`config.mk`:
```
export PLATFORM = ihp-sg13g2
export DESIGN_NAME = paddle_key_ctrl
export DESIGN_NICKNAME = d
export VERILOG_FILES = /design/src/rtl/paddle_key_ctrl.sv
export SDC_FILE = /design/constraint.sdc
export NUM_CORES = 1
export LEC_CHECK = 0
export CAP_MARGIN = 30
export CORE_AREA = 20 20 83 86
export DETAILED_ROUTE_END_ITERATION = 16
export DIE_AREA = 0 0 103 106
export DONT_BUFFER_PORTS = 1
export GPL_ROUTABILITY_DRIVEN = 0
export HOLD_SLACK_MARGIN = 0.05
export PLACE_DENSITY = 0.64
export SYNTH_ARGS = -nofsm -noshare
export SYNTH_HDL_FRONTEND = slang
export SYNTH_SLANG_ARGS = --single-unit
```
`constraint.sdc`:
```
create_clock -name clock -period 2.55 [get_ports clock]
set_clock_uncertainty 0.2 [all_clocks]
set_input_delay 0.255 -clock clock [delete_from_list [all_inputs] [get_ports clock]]
set_output_delay 0.255 -clock clock [all_outputs]
set_load 0.005 [all_outputs]
```
`src/rtl/paddle_key_ctrl.sv`:
```
// PS/2 set-2 key tracker for a two-paddle game: decodes W/S/O/K make/break codes
// into held flags and paddle directions, with a frame-based inactivity timeout.
module paddle_key_ctrl #(
  parameter int TIMEOUT_FRAMES = 120,
  parameter int CNT_W          = 8
) (
  input  logic       clock,
  input  logic       resetn,
  input  logic       key_valid,
  input  logic [7:0] key_data,
  input  logic       frame_tick,
  output logic [3:0] held,
  output logic [1:0] p1_dir,
  output logic [1:0] p2_dir,
  output logic       move_stb
);

  localparam logic [CNT_W-1:0] TMO = CNT_W'(TIMEOUT_FRAMES);

  typedef enum logic [1:0] {IDLE, BRK, EXT, EXT_BRK} state_t;

  state_t           state, state_nxt;
  logic [3:0]       held_nxt;
  logic [CNT_W-1:0] cnt, cnt_nxt;

  function automatic logic [3:0] key_mask(input logic [7:0] b);
    case (b)
      8'h1D:   return 4'b0001;
      8'h1B:   return 4'b0010;
      8'h44:   return 4'b0100;
      8'h42:   return 4'b1000;
      default: return 4'b0000;
    endcase
  endfunction

  function automatic logic [1:0] dir_of(input logic up, input logic dn);
    case ({dn, up})
      2'b01:   return 2'b01;
      2'b10:   return 2'b10;
      default: return 2'b00;
    endcase
  endfunction

  always_comb begin
    state_nxt = state;
    held_nxt  = held;
    cnt_nxt   = cnt;
    if (key_valid) begin
      cnt_nxt = '0;
      case (state)
        IDLE: begin
          if (key_data == 8'hF0)      state_nxt = BRK;
          else if (key_data == 8'hE0) state_nxt = EXT;
          else                        held_nxt  = held | key_mask(key_data);
        end
        BRK: begin
          held_nxt  = held & ~key_mask(key_data);
          state_nxt = IDLE;
        end
        EXT:     state_nxt = (key_data == 8'hF0) ? EXT_BRK : IDLE;
        EXT_BRK: state_nxt = IDLE;
        default: state_nxt = IDLE;
      endcase
    end else if (frame_tick && (cnt != TMO)) begin
      cnt_nxt = cnt + 1'b1;
      // Timeout fires only on the tick that reaches the limit, so keys pressed
      // after a timeout are tracked again normally.
      if (cnt_nxt == TMO) begin
        held_nxt  = '0;
        state_nxt = IDLE;
      end
    end
  end

  always_ff @(posedge clock or negedge resetn) begin
    if (!resetn) begin
      state    <= IDLE;
      cnt      <= '0;
      held     <= '0;
      p1_dir   <= 2'b00;
      p2_dir   <= 2'b00;
      move_stb <= 1'b0;
    end else begin
      state    <= state_nxt;
      cnt      <= cnt_nxt;
      held     <= held_nxt;
      p1_dir   <= dir_of(held_nxt[0], held_nxt[1]);
      p2_dir   <= dir_of(held_nxt[2], held_nxt[3]);
      move_stb <= frame_tick;
    end
  end

endmodule

```
* After elaboration in Yosys (flattened, before gate mapping)
Cells that the tools add are included.
** Word-level totals
- Bits in read-only memories :: 0
- Memories :: 0
- Input bits :: 12
- Output and inout bits :: 9
- Bits in latches :: 0
- Register bits :: 19
- Bits in writable memories :: 0
- Word-level logic and storage cells :: 56
** Cells by class
- Multiply operators :: 0
- Div/mod/pow operators :: 0
- Reduce and logical (&&, ||, !) cells :: 6
- Equal/unequal tests :: 16
- Magnitude comparators :: 0
- Bitwise operators :: 3
- Add/sub/neg operators :: 1
- Shift-type cells :: 0
- Muxes and demuxes :: 24
** Operators by type and width (count)
- 4-bit 2-to-1 mux :: 11
- 8-bit by 7-bit == test with 1-bit output (second input constant) :: 3
- 8-bit by 5-bit == test with 1-bit output (second input constant) :: 2
- 8-bit == test (second input constant) :: 2
- 8-bit 2-to-1 mux :: 2
- 4-bit one-hot mux with 4 select lines :: 1
- 2-bit 2-to-1 mux :: 6
- 8-bit by 1-bit adder with 8-bit output (second input constant) :: 1
- 2-bit == test (second input constant) :: 4
- 8-bit by 7-bit != test with 1-bit output (second input constant) :: 1
- 2-bit one-hot mux with 2 select lines :: 2
- 4-bit one-hot mux with 2 select lines :: 1
- 2-bit by 1-bit == test with 1-bit output (second input constant) :: 3
- 2-bit one-hot mux with 3 select lines :: 1
- 4-bit AND :: 1
- 4-bit != test (second input constant) :: 1
- 4-bit inverter :: 1
- 4-bit OR :: 1
- 2-bit nonzero test :: 2
- 3-bit AND reduction :: 1
- 2-bit zero test :: 1
- 2-bit OR reduction :: 1
- 1-bit logical AND :: 1

* Longest topological paths before layout
Gate-level depths: netlist of the first run.
- Depth in word-level cells :: 13
- Gate-level depth with buffers :: 5
- Mapped depth without buffers :: 5

* Least setup slack after synthesis of the first run
Ideal clock, no wire load.
- Path type :: in2reg
- Start :: in key_data[7]
- End :: reg p1_dir[1]
- Setup slack :: 1.336 ns
- Setup time :: 0.125 ns
- Path buffers :: 0
- Data required time :: 2.225 ns
- Stages on the path :: 5
- Arrival time :: 0.889 ns
- Cells stage by stage :: or2_1 -> nor4_2 -> a21oi_1 -> a221oi_1 -> nor2b_1
** On the way
- Longest elaborated chain between the ends :: 13
- Elaborated cells between the ends (all ways) :: 23
- Classes of those cells :: 8 x eq/ne; 12 x mux; 3 x bitwise
** RTL lines
- from (decl) :: RTL line 10 : input logic [7:0] key_data,
- 8-bit by 7-bit == test with 1-bit output or 8-bit by 5-bit == test with 1-bit output (tied branches) :: RTL line 27 : case (b)
- 4-bit one-hot mux with 4 select lines :: RTL line 27
- 4-bit 2-to-1 mux :: RTL line 53 : else if (key_data == 8'hE0) state_nxt = EXT;
- 4-bit 2-to-1 mux :: RTL line 52 : if (key_data == 8'hF0) state_nxt = BRK;
- 4-bit 2-to-1 mux :: RTL line 50 : case (state)
- 4-bit 2-to-1 mux :: RTL line 48 : if (key_valid) begin
- 4-bit OR :: RTL line 54 : else held_nxt = held | key_mask(key_data);
- 4-bit 2-to-1 mux :: RTL line 53
- 4-bit 2-to-1 mux :: RTL line 52
- 4-bit one-hot mux with 2 select lines (*) :: RTL line 50
- 4-bit 2-to-1 mux (*) :: RTL line 48
- 2-bit == test or 2-bit by 1-bit == test with 1-bit output (tied branches) :: RTL line 37 : case ({dn, up})
- 2-bit one-hot mux with 2 select lines (*) :: RTL line 37
- to (signal assigned) :: RTL line 87 : p1_dir <= dir_of(held_nxt[0], held_nxt[1]);
- to (decl) :: RTL line 13 : output logic [1:0] p1_dir,
Every way passes the cells marked *; elsewhere a longest branch is shown, timed or not. The select of a mux whose other input is x is not followed.
A chain may end at the register's enable or synchronous reset.

* Worst setup path after layout of the first run
- Start :: reg state[0]
- End :: reg state[0]
** On the way
- Longest elaborated chain between the ends :: 4
- Elaborated cells between the ends (all ways) :: 9
- Classes of those cells :: 4 x eq/ne; 2 x mux; 3 x reduce/logical
** RTL lines
- from (decl) :: RTL line 22 : state_t state, state_nxt;
- from (signal assigned) :: RTL line 84 : state <= state_nxt;
- 2-bit by 1-bit == test with 1-bit output or 2-bit == test (tied branches) :: RTL line 50
- 2-bit OR reduction (no source line)
- 2-bit one-hot mux with 3 select lines :: RTL line 50
- 2-bit 2-to-1 mux :: RTL line 48
Parallel ways exist; a longest one is shown, timed or not.

==> reports/qor.txt, run 1 <==
outcome = finished clean
Tapcell Cnt = 0
post-synthesis sequential area ratio = 0.554
total global routing overflow = 0
Post-CTS Setup Inserts = 0
Clock Power Share = 0.176
via count = 657
Nets = 121
drt wl/cell = 26.4 um
max incr delay on CP = 0.40 ns
via count of the first global-routing pass = 673
YS warnings = 1
dpl cells = 93
worst-path fanout max = 5
final setup violation count = 0
pwr dens = 317 mW/mm2
Leak = 129 nW
DRT Pass-1 Iters = 3
initial antenna violation count = 0
Core Util, Final = 0.488
max_cap viols = 0
Internal = 0.000490 W
worst skew pair latency = 0.19 ns
clock sink total = 19
row cnt = 16
Max Buffers Root-to-Sink = 2
core area = 0.00377 mm2
Critical Path Source Type = flop
fillers = 218
Post-CTS Resized = 0
R2R depth = 6
worst slew pin tran = 0.298 ns
Final WS setup = 1.09 ns
setup repair after global routing missed its margin = false
routed wire length = 2.85 mm
Cell variety after synth = 26
Post-synth top cells = dfrbpq_1 (19), nor2_1 (10), inv_1 (8)
hold depth = 3
# diodes = 0
Starting Density = 0.445
Post-synth top flop = dfrbpq_1
#FFs+latches synth = 19
r2r endpoint = state[0]
drt via density = 6.08
most common cell in the netlist = dfrbpq_1
Root Buffer = buf_2
largest net degree at the start of global routing = 20
highest clock rate = 0.687 GHz
Sum Neg Setup Slack = 0 ns
Worst path slowest cell = dlygate4sd3_1
largest area contributor in the netlist = dfrbpq_1
WP data required = 2.43 ns
max-fanout violation count = 0
Cell Area, Synth = 0.00168 mm2
Hold Crit Class = input port to flop
Top-Level Pins = 21
Worst R2R Setup Slack = 1.09 ns
die height = 106 um
final std cells w/o fill = 108
crit path cell chain = nor2b_2, nand4_1, nor3_1, a22oi_1, dlygate4sd3_1, inv_1
dpl ws = 1.20 ns
Sw Ratio = 0.160
worst relative slew slack = 0.881
synthesized net count = 106
Avg Inst Size Synth = 17.9 um2
Area contributors post-synth = dfrbpq_1 (55%), nor2_1 (4.3%), nor4_2 (3.9%)
CTS Hold Bufs = 6
reg2reg start = state[0]
die area = 0.0109 mm2
GRT Overall Usage = 0.0387
Seq pwr share = 0.759
area grow syn2layout = 9.72%
Final period util = 0.571
Power, Total = 0.000584 W
DRT antenna net count = 0
Setup CP Type = flop to flop
fin. max-slew vios = 0
NetSw = 0.0000934 W
Gate power share = 0.065
multi-input logic area = 691 um2
CTS buffer count = 5
Hold Path End = state[1]
Sequential Area = 931 um2
crit end category = flop
first-pass GRT wire length = 4.46 mm
clock transition at the registers of the reported paths = 0.06 ns
Hold Startpoint = key_valid
critical path arrival = 1.34 ns
drt drc = 0
Die Wd = 103 um
Gate Count Post-Synth = 94
top cell type's share of synthesized area = 0.554
Critical path buffers and inverters = 2
share of layout cells above drive strength 1 = 0.120
Worst VDD drop = 0.00154 V
DP Wirelength = 2.11 mm
port bufs = 0
CTS tree = built
initial DRC count = 33
final hold violations = 0
Final min period = 1.46 ns
H-tree depth = 2
crit-path leading delay family = buffers and inverters
per-stage QoR:
step	instance area (um2)	hold WS [ns]
3_5_place_dp	1670	0.0893
3_3_place_gp	1670	0.0888
5_1_grt	1840	0.0559
6_report	1840	0.0543
2_1_floorplan	1680	0.0872
4_1_cts	1820	0.0523
cell usage in the layout, fill, tap and decap left out, types with 5 or more instances in the layout:
| master | Yosys | routed |
|---|---|---|
| buf_2 | 0 | 5 |
| nor2_1 | 10 | 10 |
| dlygate4sd3_1 | 0 | 6 |
| dfrbpq_1 | 19 | 19 |
| inv_1 | 8 | 9 |
| a21oi_1 | 6 | 6 |
| nand2_1 | 7 | 7 |
tightest hold or removal path: stages:
cell and delay [ns]:
a21oi_2 0.04, a21oi_1 0.06, o21ai_1 0.06
registers in the layout (all words and copies together), names as in the netlist:
register  cells
held          4
move_stb      1
p2_dir        2
state         2
p1_dir        2
cnt           8
layer usage:
metal   up-vias  GRT usage  wire length (um)
Metal5        -          0                 0
Metal4        0          0                39
Metal3        6     0.0569              1190
Metal2      288      0.105              1620
Metal1      363          -                 -
layout make-up:
| class | count | area share |
|---|---|---|
| Clock buffer | 5 | 0.0246 |
| Clock inverter | 1 | 0.00295 |
| Inverter | 9 | 0.0276 |
| Multi-Input combinational cell | 65 | 0.375 |
| Sequential cell | 19 | 0.505 |
| Timing Repair Buffer | 9 | 0.0650 |
how the worst max path moves through the flow:
stage / from / to / slack, ns / cells past startpoint
final: state[0] / state[0] / 1.09 / 6
after floorplan: key_data[7] / p1_dir[1] / 1.34 / 5
after global placement: frame_tick / p2_dir[1] / 1.24 / 4
after detailed placement: key_data[3] / p2_dir[1] / 1.20 / 5
after global routing: state[0] / state[0] / 1.01 / 6
after CTS: state[0] / state[0] / 1.11 / 6
cell families after synthesis:
| logic type | synth area share |
|---|---|
| flip-flops | 0.554 |
| AND/OR/NAND/NOR | 0.264 |
| buffers and inverters | 0.0346 |
| XOR/XNOR | 0.0605 |
| AO/OA/AOI/OAI | 0.0875 |
power groups by stage:
stage / clock network (W) / logic (W) / registers, W
floorplan: 0 / 0.0000238 / 0.000445
global placement: 0 / 0.0000260 / 0.000452
detailed placement: 0 / 0.0000272 / 0.000452
CTS: 0.000105 / 0.0000372 / 0.000445
global route: 0.000116 / 0.0000426 / 0.000445
finish: 0.000103 / 0.0000381 / 0.000443
Power figures use the tool's default switching activity.
==> run 2, diff against run 1 <==
- clock period: 2.55 -> 1.35 ns (I/O delays scaled with it)
==> reports/qor.txt, run 2 (synthesis gave the netlist of run 1 again) <==
# diodes = 0
highest clock rate = 0.767 GHz
worst slew pin tran = 0.244 ns
CTS tree = built
Critical Path Source Type = input port
via count = 737
Hold Path End = move_stb
initial DRC count = 43
Largest register FFs = 8
Core Util, Final = 0.545
commonest non-fill, non-tap cell in the layout = dfrbpq_1
most frequent cells in the layout = dfrbpq_1 (15), dlygate4sd3_1 (11), nor2_1 (10), buf_1 (10), inv_1 (9)
pwr dens = 548 mW/mm2
Top-Level Pins = 21
largest net degree at the start of global routing = 20
area grow syn2layout = 22.4%
worst-path fanout max = 8
Final period util = 0.965
clock transition at the registers of the reported paths = 0.05 ns
Gate power share = 0.084
Die Wd = 103 um
final setup violation count = 0
max-fanout violation count = 0
worst relative slew slack = 0.903
GR Metal4 Demand/Resource = 0
clock sink total = 19
share of layout cells above drive strength 1 = 0.161
grt Metal3 use = 0.0639
routed wire length = 3.11 mm
GR peak layer = Metal2
initial antenna violation count = 0
max_cap viols = 0
Root Buffer = buf_2
Internal = 0.000944 W
critical path arrival = 1.17 ns
worst skew pair latency = 0.19 ns
Leak = 118 nW
row cnt = 16
first-pass GRT wire length = 5.00 mm
Nets = 137
DRT Pass-1 Iters = 4
Seq pwr share = 0.743
setup repair after global routing missed its margin = false
Final min period = 1.30 ns
Hold Startpoint = frame_tick
die height = 106 um
CTS buffer count = 5
GRT Overall Usage = 0.0438
reg2reg start = cnt[5]
DRT antenna net count = 0
port bufs = 0
Sum Neg Setup Slack = 0 ns
CTS Hold Bufs = 14
Hold WS = -0.225 ns
core area = 0.00377 mm2
DP Wirelength = 2.09 mm
WP data required = 1.22 ns
Worst R2R Setup Slack = 0.07 ns
drt drc = 0
r2r endpoint = cnt[0]
Hold Crit Class = input port to flop
drt via density = 5.94
fillers = 208
Max Buffers Root-to-Sink = 2
Worst VDD drop = 0.00581 V
die area = 0.0109 mm2
via count of the first global-routing pass = 738
Reg with most FFs = cnt
outcome = finished with violations
drt wl/cell = 25.1 um
Largest regs = cnt: 8 flops, held: 4 flops
final hold violations = 1
fin. max-slew vios = 0
Tapcell Cnt = 0
H-tree depth = 2
Setup CP Type = input port to flop
Sw Ratio = 0.162
Starting Density = 0.445
failing checks = hold timing
Clock Power Share = 0.172
Metal2 GRT Util = 0.120
R2R depth = 6
hold depth = 0
crit end category = flop
NetSw = 0.000183 W
total global routing overflow = 0
run 2: changes by cell type in the layout (fill, tap and decap cells not counted), sizes merged:
cell / delta
buf: +8
dlygate4sd3: +5
dlygate4sd2: +3
run 2: power groups by stage:
stage	clock (W)	combinational (W)	sequential [W]
floorplan	0	0.0000450	0.000841
global placement	0	0.0000546	0.000853
detailed placement	0	0.0000563	0.000852
CTS	0.000205	0.0000883	0.000839
global route	0.000225	0.000106	0.000841
finish	0.000194	0.0000948	0.000837
run 2: worst max-delay path: stages:
cell           delay [ns]
dlygate4sd3_1        0.43
buf_4                0.16
a21oi_2              0.06
a221oi_1             0.24
nor2b_1              0.14
run 2: worst max path at each step:
| stage | start | endpoint |
|---|---|---|
| after detailed placement | cnt[1] | p2_dir[0] |
| after global routing | key_valid | held[1] |
| after floorplan | cnt[1] | p1_dir[0] |
| after CTS | key_data[4] | p2_dir[0] |
| final | key_valid | p2_dir[0] |
| after global placement | cnt[1] | p2_dir[0] |
run 2: cell type report:
class / instances / area, um2 / share of cell area
clock inverters: 1 / 5.44 / 0.00265
flip-flops and latches: 19 / 938 / 0.456
clock buffers: 5 / 45.4 / 0.0221
repair buffers: 25 / 310 / 0.151
inverters: 9 / 50.8 / 0.0247
multi-input cells: 65 / 706 / 0.343
run 2: routing by layer:
layer / wire length, um / share of wire / vias up
Metal1: - / - / 393
Metal3: 1330 / 0.43 / 10
Metal2: 1750 / 0.56 / 334
Metal4: 37 / 0.012 / 0
Metal5: 0 / 0 / -
run 2: repair_timing:
action                     4_1_cts  5_1_grt
gates resized for setup          0       11
setup endpoints to repair        0       10
hold endpoints to repair        37        2
setup buffers                    0        3
run 2: through the flow:
stage | instances | hold WS [ns] | total power, W | setup slack [ns] | area, um2
final | 124 | -0.225 | 0.00113 | 0.0469 | 2060
after global routing | 124 | -0.260 | 0.00117 | 0.00263 | 2060
after CTS | 117 | -0.236 | 0.00113 | 0.0123 | 1980
after detailed placement | 97 | -0.0310 | 0.000909 | 0.0716 | 1700
after global placement | 97 | -0.0311 | 0.000907 | 0.0969 | 1700
after floorplan | 94 | -0.0328 | 0.000886 | 0.191 | 1680
==> run 3, diff against run 2 <==
- ABC_AREA: not set -> 1
- CORE_AREA: 20 20 83 86 -> not set
- CORE_MARGIN: not set -> 20
- CORE_UTILIZATION: not set -> 45
- DIE_AREA: 0 0 103 106 -> not set
- PLACE_DENSITY: 0.64 -> 0.66
==> reports/qor.txt, run 3 <==
Metal2 WL = 1.99 mm
fin. max-slew vios = 0
pwr dens = 529 mW/mm2
top cell type's share of synthesized area = 0.495
worst skew pair latency = 0.19 ns
synthesized net count = 140
drt via density = 6.06
Leak = 110 nW
Starting Density = 0.483
Area contributors post-synth = dfrbpq_1 (50%), nand2_1 (6.9%), nand2_2 (6.9%)
share of layout cells above drive strength 1 = 0.203
Post-synth top flop = dfrbpq_1
Worst VDD drop = 0.00318 V
crit end category = flop
most frequent cells in the layout = buf_1 (27), inv_1 (17), dfrbpq_1 (16)
Final period util = 0.996
drt wl/cell = 22.4 um
H-tree depth = 2
worst slew pin tran = 0.240 ns
Reg with most FFs = cnt
commonest non-fill, non-tap cell in the layout = buf_1
row cnt = 16
port bufs = 0
Largest regs = cnt: 8 flops, held: 4 flops
# diodes = 0
Cell variety after synth = 20
CTS tree = built
outcome = finished clean
total global routing overflow = 0
post-synthesis sequential area ratio = 0.495
Tapcell Cnt = 0
Sum Neg Setup Slack = 0 ns
Root Buffer = buf_2
WP data required = 1.21 ns
largest net degree at the start of global routing = 20
Hold Crit Class = input port to flop
dpl cells = 129
Nets = 185
clock sink total = 19
max_cap viols = 0
die height = 105 um
initial DRC count = 115
largest area contributor in the netlist = dfrbpq_1
CTS buffer count = 5
area grow syn2layout = 24.3%
Avg Inst Size Synth = 14.7 um2
routed wl Metal3 = 1.63 mm
YS warnings = 1
worst-path fanout max = 4
Max Buffers Root-to-Sink = 2
first-pass GRT wire length = 5.37 mm
final std cells w/o fill = 172
Metal4 wire len = 225 um
Gate Count Post-Synth = 128
most common cell in the netlist = dfrbpq_1
max-fanout violation count = 0
Die Wd = 105 um
Hold WS = 0.0441 ns
final setup violation count = 0
initial antenna violation count = 0
worst relative slew slack = 0.904
die area = 0.0109 mm2
Post-synth top cells = dfrbpq_1 (19), nand2_1 (18), inv_1 (16)
final hold violations = 0
setup repair after global routing missed its margin = true
Largest register FFs = 8
drt drc = 0
Cell Area, Synth = 0.00188 mm2
Setup CP Type = flop to flop
GRT Overall Usage = 0.0449
Critical Path Source Type = flop
DRT antenna net count = 0
Final min period = 1.34 ns
via count of the first global-routing pass = 937
highest clock rate = 0.744 GHz
#FFs+latches synth = 19
critical path arrival = 1.21 ns
DRT Pass-1 Iters = 4
DP Wirelength = 2.41 mm
routed wire length = 3.85 mm
core area = 0.00389 mm2
clock transition at the registers of the reported paths = 0.06 ns
via count = 1,043
Top-Level Pins = 21
## run 3: metal layers
layer   vias up  part of all wire  track usage
Metal1      519                 -            -
Metal2      476              0.52        0.113
Metal3       48              0.42       0.0720
Metal4        0             0.058            0
Metal5        -                 0            0
## run 3: area by class of cell
class	instances	area (um2)
flip-flops and latches	19	936
fillers	204	1550
multi-input cells	90	865
clock buffers	5	45.4
repair buffers	39	383
inverters	18	102
clock inverters	1	5.44
## run 3: path summary, 6_finish.rpt
path,startpoint,endpoint,slack [ns],cells after the start
setup / recovery,cnt[0],p2_dir[1],0.006,10
hold / removal,key_data[0],state[1],0.04,5
setup reg to reg,cnt[0],p2_dir[1],0.006,10
hold reg to reg,state[0],state[0],0.12,2
max in group asynchronous,resetn,held[3],0.26,3
min in group asynchronous,resetn,move_stb,0.37,2
## run 3: timing repair
item                                    4_1_cts  5_1_grt
resized for setup                             0       12
endpoints found under the setup margin        0        9
hold buffers                                 10        1
endpoints found under the hold margin        38        3
setup buffers                                 0       23
## run 3: logic make-up after synthesis
kind of cell	after synthesis	share of synthesized area
xor+xnor	1	0.00772
compound gates	14	0.0705
buf+inv	19	0.0666
simple gates	75	0.360
flops	19	0.495
## run 3: critical path: stages (launching register included)
cell and delay (ns):
dfrbpq_2 0.22, nand2_2 0.07, nor2_2 0.11, nand3_1 0.13
nand2_2 0.06, nand3_1 0.13, nand2_2 0.10, nand2_2 0.08
nand2_2 0.04, nand2_2 0.05, nor2_2 0.04
## run 3: through the flow
stage	total power (W)	utilization	setup slack (ns)	instance area (um2)
finish	0.00124	0.601	0.00581	2340
global route	0.00129	0.601	-0.0800	2340
CTS	0.00114	0.536	0.0351	2080
detailed placement	0.000925	0.481	0.0969	1870
global placement	0.000921	0.481	0.128	1870
floorplan	0.000908	-	0.214	1880
## run 3: where the power goes
part / internal [W] / switching (W) / total [W]
Sequential: 0.000813 / 0.0000260 / 0.000839
Clock: 0.0000759 / 0.000117 / 0.000193
Combinational: 0.000104 / 0.0000997 / 0.000204
